`config.mk`:
```
export PLATFORM = asap7
export DESIGN_NAME = mem_access_sequencer
export DESIGN_NICKNAME = d
export VERILOG_FILES = /design/src/rtl/mem_access_sequencer.sv
export SDC_FILE = /design/constraint.sdc
export NUM_CORES = 1
export LEC_CHECK = 0
export ABC_AREA = 1
export BUFFER_PORTS_ARGS = -buffer_cell BUFx2_ASAP7_75t_R
export CORE_MARGIN = 1
export CORE_UTILIZATION = 45
export CORNER = TC
export CTS_CLUSTER_SIZE = 16
export DETAILED_ROUTE_END_ITERATION = 10
export GPL_TIMING_DRIVEN = 0
export PLACE_DENSITY = 0.72
export RECOVER_POWER = 50
export SLEW_MARGIN = 10
export SYNTH_ARGS = -nofsm -noshare
export SYNTH_HDL_FRONTEND = slang
export SYNTH_SLANG_ARGS = --single-unit
```
`constraint.sdc`:
```
# times in ps, capacitances in fF
create_clock -name clock -period 233 [get_ports clock]
set_input_delay 46.6 -clock clock [delete_from_list [all_inputs] [get_ports clock]]
set_output_delay 46.6 -clock clock [all_outputs]
set_load 3 [all_outputs]
```
`src/rtl/mem_access_sequencer.sv`:
```
// Memory read/write sequencer between the Mini SRC control unit, memory and the MDR.
// Optional wait-state timeout is compiled in with `define MEM_TIMEOUT_EN.
module mem_access_sequencer #(
    parameter int unsigned ADDR_W         = 9,
    parameter int unsigned TIMEOUT_CYCLES = 16
) (
    input  logic              clock,
    input  logic              clear,
    input  logic              rd_req,
    input  logic              wr_req,
    input  logic [ADDR_W-1:0] addr,
    input  logic              mem_ready,
    output logic              busy,
    output logic              done,
    output logic [ADDR_W-1:0] mem_addr,
    output logic              mem_read,
    output logic              mem_write,
    output logic              mdr_read,
    output logic              mdr_load,
    output logic              err
);

    typedef enum logic [2:0] {
        StIdle,
        StRdWait,
        StRdLatch,
        StWrWait,
        StDone
    } state_t;

    state_t state, state_nxt;
    logic   accept;
    logic   timeout;
    logic   to_err;

    assign accept = (state == StIdle) && (rd_req || wr_req);

`ifdef MEM_TIMEOUT_EN
    localparam int unsigned CntW = $clog2(TIMEOUT_CYCLES + 1);
    logic [CntW-1:0] wait_cnt;

    assign timeout = (wait_cnt == CntW'(TIMEOUT_CYCLES - 1));

    // Counter sits at zero outside the wait states, so it is clear on every entry.
    always_ff @(posedge clock or posedge clear) begin
        if (clear) begin
            wait_cnt <= '0;
        end else if (state == StRdWait || state == StWrWait) begin
            wait_cnt <= wait_cnt + 1'b1;
        end else begin
            wait_cnt <= '0;
        end
    end

    always_ff @(posedge clock or posedge clear) begin
        if (clear) begin
            err <= 1'b0;
        end else if (accept) begin
            err <= 1'b0;
        end else if (to_err) begin
            err <= 1'b1;
        end
    end
`else
    assign timeout = 1'b0;
    assign err     = 1'b0;
`endif

    // Ready takes priority over timeout in the wait states.
    always_comb begin
        state_nxt = state;
        to_err    = 1'b0;
        unique case (state)
            StIdle: begin
                if (rd_req) begin
                    state_nxt = StRdWait;
                end else if (wr_req) begin
                    state_nxt = StWrWait;
                end
            end
            StRdWait: begin
                if (mem_ready) begin
                    state_nxt = StRdLatch;
                end else if (timeout) begin
                    state_nxt = StDone;
                    to_err    = 1'b1;
                end
            end
            StRdLatch: state_nxt = StDone;
            StWrWait: begin
                if (mem_ready) begin
                    state_nxt = StDone;
                end else if (timeout) begin
                    state_nxt = StDone;
                    to_err    = 1'b1;
                end
            end
            StDone:  state_nxt = StIdle;
            default: state_nxt = StIdle;
        endcase
    end

    // Outputs are registered from the next state so they line up with the state register.
    always_ff @(posedge clock or posedge clear) begin
        if (clear) begin
            state     <= StIdle;
            busy      <= 1'b0;
            done      <= 1'b0;
            mem_read  <= 1'b0;
            mem_write <= 1'b0;
            mdr_read  <= 1'b0;
            mdr_load  <= 1'b0;
            mem_addr  <= '0;
        end else begin
            state     <= state_nxt;
            busy      <= (state_nxt != StIdle);
            done      <= (state_nxt == StDone);
            mem_read  <= (state_nxt == StRdWait) || (state_nxt == StRdLatch);
            mem_write <= (state_nxt == StWrWait);
            mdr_read  <= (state_nxt == StRdLatch);
            mdr_load  <= (state_nxt == StRdLatch);
            if (accept) begin
                mem_addr <= addr;
            end
        end
    end

endmodule
```
==> results of run 1 <==
==> worst max-delay path, cell delays in order (launching register included) <==
cell and delay (ps):
DFFASRHQNx1 81, NAND3x2 33, NOR2x2 35, BUFx12f 30
NOR2x2 9, AO21x2 17
==> through the flow <==
step | setup TNS (ps) | total power, mW
5_1_grt | 0 | 0.529
3_5_place_dp | -4.61 | 0.450
3_3_place_gp | -2.35 | 0.446
4_1_cts | 0 | 0.513
2_1_floorplan | 0 | 0.391
6_report | 0 | 0.510
==> cell usage in the layout, fill, tap and decap left out, types with 2 or more instances in the layout <==
cell type / instances
AO21x2: 9
BUFx2: 33
BUFx3: 2
DFFASRHQNx1: 16
INVx1: 21
INVx2: 2
NAND2x1: 4
NAND2x2: 3
NOR2x1: 13
NOR2x2: 6
OAI21x1: 2
TIEHIx1: 16
==> cells by family (layout without fill, tap and decap cells) <==
family,count (synthesis),count (layout)
buffers and inverters,27,62
other,2,17
AO/OA/AOI/OAI,12,12
flip-flops,16,16
AND/OR/NAND/NOR,28,28
==> worst max path at each step <==
stage,startpoint,endpoint,slack [ps],depth (start not counted)
after floorplan,done,mem_addr[3],8,5
after global placement,done,mem_addr[3],-2,5
after global routing,state[0],mem_addr[3],4,5
final,state[0],mem_addr[3],11,5
after CTS,state[0],mem_addr[3],10,5
after detailed placement,done,mem_addr[3],-5,5
==> registers in the layout, summed over array words and instances, names as in the netlist <==
name and cells:
busy 1, mdr_load 1, mem_write 1, mem_addr 9, mem_read 1, state 2, done 1
==> power groups by stage <==
| stage | combinational, mW | sequential [mW] | clock, mW |
|---|---|---|---|
| 2_1_floorplan | 0.222 | 0.169 | 0 |
| 3_3_place_gp | 0.274 | 0.172 | 0 |
| 3_5_place_dp | 0.278 | 0.172 | 0 |
| 4_1_cts | 0.297 | 0.163 | 0.0532 |
| 5_1_grt | 0.309 | 0.165 | 0.0551 |
| 6_report | 0.294 | 0.163 | 0.0524 |
==> repair_timing <==
item | 4_1_cts | 5_1_grt
setup buffers | 3 | 0
setup endpoints to repair | 1 | 0
resized for setup | 0 | 0
==> layout make-up <==
| type | count | share of cell area, % |
|---|---|---|
| Tap cell | 36 | 6.32 |
| Inverter | 24 | 6.85 |
| Multi-Input combinational cell | 40 | 26.8 |
| Sequential cell | 16 | 36.5 |
| Buffer | 3 | 2.46 |
| Clock buffer | 4 | 2.37 |
| Timing Repair Buffer | 31 | 14.2 |
| Tie cell | 17 | 4.48 |
==> layer usage <==
metal  track usage (%)  vias up
M1                   -      320
M2                8.35      417
M3                9.56       45
M4                2.87       19
M5                4.10        0
M6                   0        0
M7                   0        -
==> results.py, run 1 <==
metrics = {
    "setup_path": {
        "crit_path_max_fanout": 10,
        "cp_data_arrival_time_ps": 250,
        "rrSetupSlack_ps": 11,
        "crit_required_ps": 261,
        "timing.rr.end": "mem_addr[3]",
        "reg2regPathDepth": 5,
        "crit-reg2reg-launch": "state[0]",
        "critical_path_class": "flop to flop",
        "setup.worst_path.end_class": "flop",
        "setup.worst_path.start_class": "flop",
    },
    "grt": {
        "vias_in_the_first_global_route": 833,
        "grt-ovfl-total": 0,
        "track_usage_pct": 5.00,
        "largest_net_degree_at_the_start_of_global_routing": 17,
        "grt_first_pass_wirelength_um": 319,
    },
    "floorplan": {
        "floorplan.initialDensity_pct": 48.7,
        "die_y_um": 7.20,
        "num_io_pins": 30,
        "die_area_um2": 51.8,
        "placement_rows": 18,
        "die_x_um": 7.20,
        "core_area_um2": 24.9,
    },
    "drt": {
        "route.detailed.drc": 0,
        "drtPass1Iterations": 2,
        "route.vias.total": 801,
        "postRouteAntennaNets": 0,
        "wl_m3_um": 82,
        "routed_via_density": 4.68,
        "drt_first_iter_violations": 11,
        "route.final.wire_length_um": 183,
        "top_layer": "M5",
        "detailroute.wirelength.m4_um": 22,
        "wirelength_m2_um": 59,
        "drt-wirelength-per-cell_um": 1.07,
    },
    "power_and_ir_drop": {
        "power.clock.fraction_pct": 10.3,
        "switching_share_pct": 42.5,
        "pwr_density_cell_nw_per_um2": 30700,
        "switchingPower_mw": 0.217,
        "share_comb_of_total_power_pct": 57.7,
        "power.internal_mw": 0.293,
        "power.share.sequential_pct": 32.0,
        "power.static_leakage_nw": 10.7,
        "irDropWorstVdd_uv": 11800,
    },
    "logic_synthesis": {
        "ys_top_cells_by_area": "DFFASRHQNx1 (50%), NOR2x1 (9.4%), AO21x2 (7.6%)",
        "synth_cells": 85,
        "post_synth_and_or_nand_nor_area_fraction_pct": 26.2,
        "ys_ff_latch": 16,
        "ys_top_cells_by_count": "INVx1 (21), DFFASRHQNx1 (16), NOR2x1 (13)",
        "seq_area_frac_synth_pct": 49.9,
        "synth_largest_type_area_fraction_pct": 49.9,
        "adder_cell_area_share_of_the_yosys_netlist_pct": 0,
        "postSynth.asyncResetShare_pct": 100,
        "yosysMostFrequentCell": "INVx1",
        "synth_compound_gate_area_share_pct": 10.4,
        "yosys_most_used_dff": "DFFASRHQNx1",
        "yosys_warnings": 1,
        "dominant_combinational_cell_family_by_area_after_synthesis": "simple AND/OR/NAND/NOR gates",
        "synth_xor_area_share_pct": 0,
        "yosys.area.top_type": "DFFASRHQNx1",
        "ys_types": 17,
        "syn_area_per_cell_um2": 0.143,
        "syn-cell-area_um2": 12.1,
    },
    "clock_tree": {
        "numClockSinks": 16,
        "worst_setup_hold_path_clk_slew_ps": 28,
        "cts_h_tree_depth": 1,
        "clk_root_buffer_cell": "BUFx2",
        "clkLatencyLatePin_ps": 43,
        "ctsHoldBuffers": 0,
        "cts_tree": "done",
        "cts_made_buffers": 3,
        "max-clock-path-buffers": 2,
    },
    "sta": {
        "final_hold_viol_count": 0,
        "final_period_minus_worst_setup_slack_ps": 222,
        "maxSlewHeadroom_pct": 58.7,
        "timing.hold.ws_ps": 22.2,
        "timing.final.max_slew_violations": 0,
        "finalSetupViolations": 0,
        "fmaxAchievable_ghz": 4.50,
        "tightestPinTransition_ps": 132,
        "grt_setup_unrepaired": "no",
        "fin_skew_ps": 2.94,
        "layout_setup_ws_ps": 10.7,
        "final.period_utilization_pct": 95.4,
    },
    "place": {
        "post-place-cells": 164,
        "pre_cts_slack_ps": -4.61,
        "detailed_place.area_um2": 15.9,
        "dp_hpwl_um": 154,
        "routability_congestion": 0.490,
        "portBuffers": 28,
    },
    "hold_path": {
        "whs_path_depth": 2,
        "hold_start": "addr[4]",
        "min-delay-path-class": "input port to flop",
        "timing.hold.worst_endpoint": "mem_addr[4]",
    },
    "run": {
        "drv_cap": 0,
    },
    "final_layout": {
        "final_cell_count_no_fill": 171,
        "syn_to_final_growth_pct": 36.7,
        "layout.filler_cells": 142,
        "postLayoutCellArea_um2": 16.6,
        "nets": 150,
        "final_layout_size_suffix_gt1_share_pct": 45.2,
        "n_antenna_cell": 0,
        "layout.core_utilization_pct": 66.6,
        "final-seq-area_um2": 6.07,
        "multi_input_area_um2": 4.45,
    },
    "status": {
        "outcome": "finished, final reports clean",
    },
}
No activity file was read; power rests on OpenSTA's default activity.
==> run 2: changes to the inputs <==
--- a/config.mk
+++ b/config.mk
@@ -8,12 +8,12 @@
 export ABC_AREA = 1
 export BUFFER_PORTS_ARGS = -buffer_cell BUFx2_ASAP7_75t_R
 export CORE_MARGIN = 1
-export CORE_UTILIZATION = 45
+export CORE_UTILIZATION = 35
 export CORNER = TC
 export CTS_CLUSTER_SIZE = 16
 export DETAILED_ROUTE_END_ITERATION = 10
 export GPL_TIMING_DRIVEN = 0
-export PLACE_DENSITY = 0.72
+export PLACE_DENSITY = 0.58
 export RECOVER_POWER = 50
 export SLEW_MARGIN = 10
 export SYNTH_ARGS = -nofsm -noshare
==> run 2 against run 1 <==
  * Total power increased by 2.5%
  * Fmax up 1.1%
  * Die area is 20% higher
  * Clock skew up 0.19 ps
  * Register-to-register slack improved by 2 ps
  * Cell area grew 2.4%
  * Critical path type unchanged
==> results.py, run 2 (synthesis results as in run 1) <==
metrics = {
    "status": {
        "outcome": "finished, final reports clean",
    },
    "hold_path": {
        "min-delay-path-class": "input port to flop",
    },
    "clock_tree": {
        "ctsHoldBuffers": 0,
        "worst_setup_hold_path_clk_slew_ps": 29,
        "cts_h_tree_depth": 1,
        "cts_tree": "done",
        "max-clock-path-buffers": 2,
        "numClockSinks": 16,
        "cts_made_buffers": 3,
        "clkLatencyLatePin_ps": 43,
        "clk_root_buffer_cell": "BUFx2",
    },
    "final_layout": {
        "nets": 152,
        "layout.filler_cells": 179,
        "layout.core_utilization_pct": 51.4,
        "top_register": "mem_addr",
        "number_of_flip_flops_in_the_largest_register": 9,
        "n_antenna_cell": 0,
        "final_cell_count_no_fill": 179,
        "most_common_library_cell_in_the_layout_ignoring_fill_and_taps": "BUFx2",
        "final_layout_size_suffix_gt1_share_pct": 46.0,
        "syn_to_final_growth_pct": 40.0,
        "largestRegisters": "mem_addr (9), state (2)",
        "final-seq-area_um2": 6.07,
        "postLayoutCellArea_um2": 17.0,
        "layout.cells.most_common_list": "BUFx2 (34), INVx1 (21), DFFASRHQNx1 (16), TIEHIx1 (16), NOR2x1 (13)",
        "multi_input_area_um2": 4.45,
    },
    "run": {
        "drv_cap": 0,
    },
    "sta": {
        "final_hold_viol_count": 0,
        "grt_setup_unrepaired": "no",
        "maxSlewHeadroom_pct": 58.5,
        "finalSetupViolations": 0,
        "tightestPinTransition_ps": 133,
        "fin_skew_ps": 3.13,
        "fmaxAchievable_ghz": 4.55,
        "total_negative_setup_slack_ps": 0,
        "final_period_minus_worst_setup_slack_ps": 220,
        "timing.final.max_slew_violations": 0,
        "final.period_utilization_pct": 94.4,
    },
    "setup_path": {
        "crit_slowest_cell": "DFFASRHQNx1",
        "timing.critical_path.cells": "BUFx2, NAND2x1, NOR2x2, NOR2x2, NAND2x2, INVx5, NAND2x2",
        "cp_data_arrival_time_ps": 247,
        "setup_crit_end": "busy",
        "rrSetupSlack_ps": 13,
        "critical_path.startpoint": "done",
        "reg2regPathDepth": 7,
        "biggest_cell_delay_along_the_critical_path_ps": 80,
        "critical_path_class": "flop to flop",
        "crit_required_ps": 260,
        "timing.rr.end": "busy",
        "setup.worst_path.start_class": "flop",
        "crit-reg2reg-launch": "done",
        "crit_path_max_fanout": 4,
        "setup.worst_path.end_class": "flop",
    },
    "power_and_ir_drop": {
        "irDropWorstVdd_uv": 13800,
        "pwr_density_cell_nw_per_um2": 30700,
        "power.static_leakage_nw": 11.0,
    },
    "grt": {
        "largest_net_degree_at_the_start_of_global_routing": 17,
        "grt_first_pass_wirelength_um": 342,
        "vias_in_the_first_global_route": 852,
        "track_usage_pct": 4.40,
        "grt-ovfl-total": 0,
    },
    "place": {
        "dp_hpwl_um": 164,
        "post-place-cells": 170,
        "detailed_place.area_um2": 16.1,
        "portBuffers": 28,
        "routability_congestion": 0.478,
    },
    "drt": {
        "route.detailed.drc": 0,
        "drt-wirelength-per-cell_um": 1.11,
        "routed_via_density": 4.41,
        "route.vias.total": 790,
        "route.final.wire_length_um": 199,
        "drtPass1Iterations": 2,
        "drt_first_iter_violations": 10,
        "postRouteAntennaNets": 0,
    },
    "floorplan": {
        "die_y_um": 7.89,
        "die_x_um": 7.89,
        "placement_rows": 21,
        "die_area_um2": 62.3,
        "core_area_um2": 33.1,
        "num_io_pins": 30,
        "floorplan.initialDensity_pct": 36.7,
    },
}
## run 2: timing repair
action	in CTS	in global routing
setup buffers	2	3
pin swaps	0	1
endpoints found under the setup margin	1	1
resized for setup	0	0
## run 2: per-stage QoR
step,hold WS [ps],worst slack [ps],total power [mW]
after detailed placement,74.6,-5.64,0.452
final,22.3,13.1,0.522
after CTS,21.9,3.47,0.513
after global routing,19.2,6.32,0.544
after floorplan,57.7,7.69,0.391
after global placement,74.6,-5.40,0.449
## run 2: where the power goes
| part | internal (mW) | switching (mW) |
|---|---|---|
| combinational | 0.141 | 0.165 |
| clock | 0.0276 | 0.0255 |
| sequential | 0.134 | 0.0286 |
| total | 0.303 | 0.219 |
## run 2: layout make-up
class,count,share of cell area [%]
buffer,3,2.40
clock buffer,4,2.32
inverter,24,6.69
multi-input combinational,40,26.2
sequential,16,35.7
tap,42,7.20
tie,17,4.37
timing repair buffer,33,15.2
## run 2: worst min-delay path by stage
stage                        from          end  depth (start not counted)
after floorplan           addr[3]  mem_addr[3]                          1
after global placement    addr[0]  mem_addr[0]                          2
after detailed placement  addr[0]  mem_addr[0]                          2
after CTS                 addr[0]  mem_addr[0]                          2
after global routing      addr[0]  mem_addr[0]                          2
final                     addr[0]  mem_addr[0]                          2
## run 2: critical path: cells and delay by family (launching register included)
family	cells	cell delay [ps]
flip-flops	1	80
AND/OR/NAND/NOR	5	76
buffers and inverters	2	46
## run 2: metal layers
layer  global-route usage [%]  routed length [um]  share of wire [%]  vias up
M5                       2.38                  14                7.0        0
M6                          0                   0                  0        0
M4                       2.08                  20                 10       16
M1                          -                   -                  -      324
M2                       8.13                  72                 36      412
M3                       9.10                  92                 46       38
M7                          0                   0                  0        -
==> run 3: changes to the inputs <==
--- a/config.mk
+++ b/config.mk
@@ -5,7 +5,6 @@
 export SDC_FILE = /design/constraint.sdc
 export NUM_CORES = 1
 export LEC_CHECK = 0
-export ABC_AREA = 1
 export BUFFER_PORTS_ARGS = -buffer_cell BUFx2_ASAP7_75t_R
 export CORE_MARGIN = 1
 export CORE_UTILIZATION = 35
@@ -13,7 +12,7 @@
 export CTS_CLUSTER_SIZE = 16
 export DETAILED_ROUTE_END_ITERATION = 10
 export GPL_TIMING_DRIVEN = 0
-export PLACE_DENSITY = 0.58
+export PLACE_DENSITY = 0.6
 export RECOVER_POWER = 50
 export SLEW_MARGIN = 10
 export SYNTH_ARGS = -nofsm -noshare
==> run 3 against run 2 <==
  * Die area down 9.5%
  * Hold slack worse by 0.93 ps
  * Clock power down 0.8%
  * Highest routed layer unchanged
==> results.py, run 3 <==
metrics = {
    "clock_tree": {
        "worst_setup_hold_path_clk_slew_ps": 28,
        "clkLatencyLatePin_ps": 43,
        "ctsHoldBuffers": 0,
        "numClockSinks": 16,
        "number_of_gates_given_a_new_drive_strength_after_cts": 0,
        "clk_root_buffer_cell": "BUFx2",
        "cts_h_tree_depth": 1,
        "cts_made_buffers": 3,
        "cts_tree": "done",
        "max-clock-path-buffers": 2,
    },
    "setup_path": {
        "setup.worst_path.start_class": "flop",
        "rrSetupSlack_ps": 22,
        "timing.critical_path.cells": "OA211x2, BUFx6f, NAND2x2, OA21x2",
        "crit_required_ps": 261,
        "critical_path.top_delay_family": "compound AO/OA/AOI/OAI gates",
        "crit_slowest_cell": "DFFASRHQNx1",
        "critPathBufInv": 1,
        "cp_data_arrival_time_ps": 239,
        "biggest_cell_delay_along_the_critical_path_ps": 69,
        "critical_path_class": "flop to flop",
        "setup.worst_path.end_class": "flop",
        "crit_path_max_fanout": 10,
    },
    "floorplan": {
        "placement_rows": 20,
        "core_area_um2": 29.5,
        "die_x_um": 7.51,
        "num_io_pins": 30,
        "floorplan.initialDensity_pct": 36.0,
        "die_y_um": 7.51,
        "die_area_um2": 56.3,
    },
    "final_layout": {
        "final_layout_size_suffix_gt1_share_pct": 44.3,
        "final_cell_count_no_fill": 162,
        "layout.filler_cells": 183,
        "most_common_library_cell_in_the_layout_ignoring_fill_and_taps": "BUFx2",
        "postLayoutCellArea_um2": 15.0,
        "layout.cells.most_common_list": "BUFx2 (34), INVx1 (19), DFFASRHQNx1 (16), TIEHIx1 (16), OA21x2 (10)",
        "n_antenna_cell": 0,
        "largestRegisters": "mem_addr (9), state (2)",
        "layout.core_utilization_pct": 51.1,
        "multi_input_area_um2": 3.27,
        "syn_to_final_growth_pct": 41.8,
        "top_register": "mem_addr",
        "nets": 137,
        "final-seq-area_um2": 6.07,
        "number_of_flip_flops_in_the_largest_register": 9,
    },
    "run": {
        "drv_cap": 0,
    },
    "grt": {
        "track_usage_pct": 4.38,
        "vias_in_the_first_global_route": 807,
        "grt_first_pass_wirelength_um": 319,
        "grt-ovfl-total": 0,
        "largest_net_degree_at_the_start_of_global_routing": 17,
    },
    "drt": {
        "route.final.wire_length_um": 188,
        "wirelength_m2_um": 72,
        "drt_first_iter_violations": 21,
        "postRouteAntennaNets": 0,
        "route.vias.total": 788,
        "wl_m3_um": 83,
        "routed_via_density": 4.86,
        "drtPass1Iterations": 2,
        "drt-wirelength-per-cell_um": 1.16,
        "route.detailed.drc": 0,
        "detailroute.wirelength.m4_um": 18,
    },
    "sta": {
        "tightestPinTransition_ps": 131,
        "fin_skew_ps": 3.43,
        "final.period_utilization_pct": 90.6,
        "layout_setup_ws_ps": 22.0,
        "final_hold_viol_count": 0,
        "final_period_minus_worst_setup_slack_ps": 211,
        "finalSetupViolations": 0,
        "fmaxAchievable_ghz": 4.74,
        "timing.final.max_slew_violations": 0,
        "grt_setup_unrepaired": "no",
        "maxSlewHeadroom_pct": 59.1,
        "total_negative_setup_slack_ps": 0,
        "timing.hold.ws_ps": 21.4,
    },
    "logic_synthesis": {
        "ys_ff_latch": 16,
        "postSynth.asyncResetShare_pct": 100,
        "yosys_most_used_dff": "DFFASRHQNx1",
        "ys_top_cells_by_area": "DFFASRHQNx1 (57%), OA21x2 (9.6%), INVx1 (7.8%)",
        "yosysMostFrequentCell": "INVx1",
        "yosys_warnings": 1,
        "syn_area_per_cell_um2": 0.145,
        "ys_types": 18,
        "syn-cell-area_um2": 10.6,
        "yosys.area.top_type": "DFFASRHQNx1",
        "seq_area_frac_synth_pct": 57.1,
        "ys_top_cells_by_count": "INVx1 (19), DFFASRHQNx1 (16), OA21x2 (10)",
        "synth_largest_type_area_fraction_pct": 57.1,
        "synth_cells": 73,
    },
    "hold_path": {
        "min-delay-path-class": "input port to flop",
    },
    "place": {
        "dp_hpwl_um": 147,
        "pre_cts_slack_ps": 3.69,
        "routability_congestion": 0.460,
        "detailed_place.area_um2": 14.5,
        "post-place-cells": 156,
        "portBuffers": 28,
    },
    "power_and_ir_drop": {
        "pwr_density_cell_nw_per_um2": 29300,
        "power_mw": 0.440,
        "power.static_leakage_nw": 9.56,
        "irDropWorstVdd_uv": 11500,
    },
    "status": {
        "outcome": "finished, final reports clean",
    },
}
[run 3: cells by family after synthesis]
family / after synthesis / share of synthesized area [%]
AO/OA/AOI/OAI: 23 / 22.4
buffers and inverters: 23 / 11.3
flip-flops: 16 / 57.1
other: 2 / 0.824
AND/OR/NAND/NOR: 9 / 8.38
[run 3: what timing repair did]
action / in CTS / in global routing
setup buffers: 1 / 1
setup endpoints to repair: 4 / 5
endpoints found under the hold margin: 0 / 0
[run 3: final cells by class]
| type | instances | share of cell area (%) |
|---|---|---|
| timing repair buffer | 30 | 14.7 |
| inverter | 19 | 5.52 |
| tie | 17 | 4.94 |
| multi-input combinational | 32 | 21.7 |
| buffer | 4 | 2.42 |
| sequential | 16 | 40.3 |
| clock buffer | 4 | 2.62 |
| tap | 40 | 7.75 |
[run 3: metal layers]
metal	track usage (%)	part of all wire, %	vias to the layer above
M1	-	-	309
M6	0	0	0
M7	0	0	-
M3	8.09	44	45
M5	2.52	7.4	0
M4	2.18	9.6	19
M2	8.87	38	415
[run 3: final timing paths]
| kind | end | depth (start not counted) | from |
|---|---|---|---|
| max in group asynchronous | mem_addr[4] | 2 | clear |
| min in group asynchronous | done | 2 | clear |
| worst min-delay path | mdr_load | 2 | mem_ready |
| worst max register to register | mem_addr[8] | 4 | done |
| worst min register to register | state[0] | 2 | done |
| worst max-delay path | mem_addr[8] | 4 | done |
[run 3: worst register-to-register path, stage delays in order, from the launching register on]
cell and delay, ps:
DFFASRHQNx1 69, OA211x2 47, BUFx6f 23, NAND2x2 26, OA21x2 31
[run 3: report_power, final]
| group | total [mW] | switching, mW | internal (mW) |
|---|---|---|---|
| Combinational | 0.236 | 0.120 | 0.116 |
| Sequential | 0.152 | 0.0161 | 0.136 |
| Clock | 0.0527 | 0.0251 | 0.0276 |
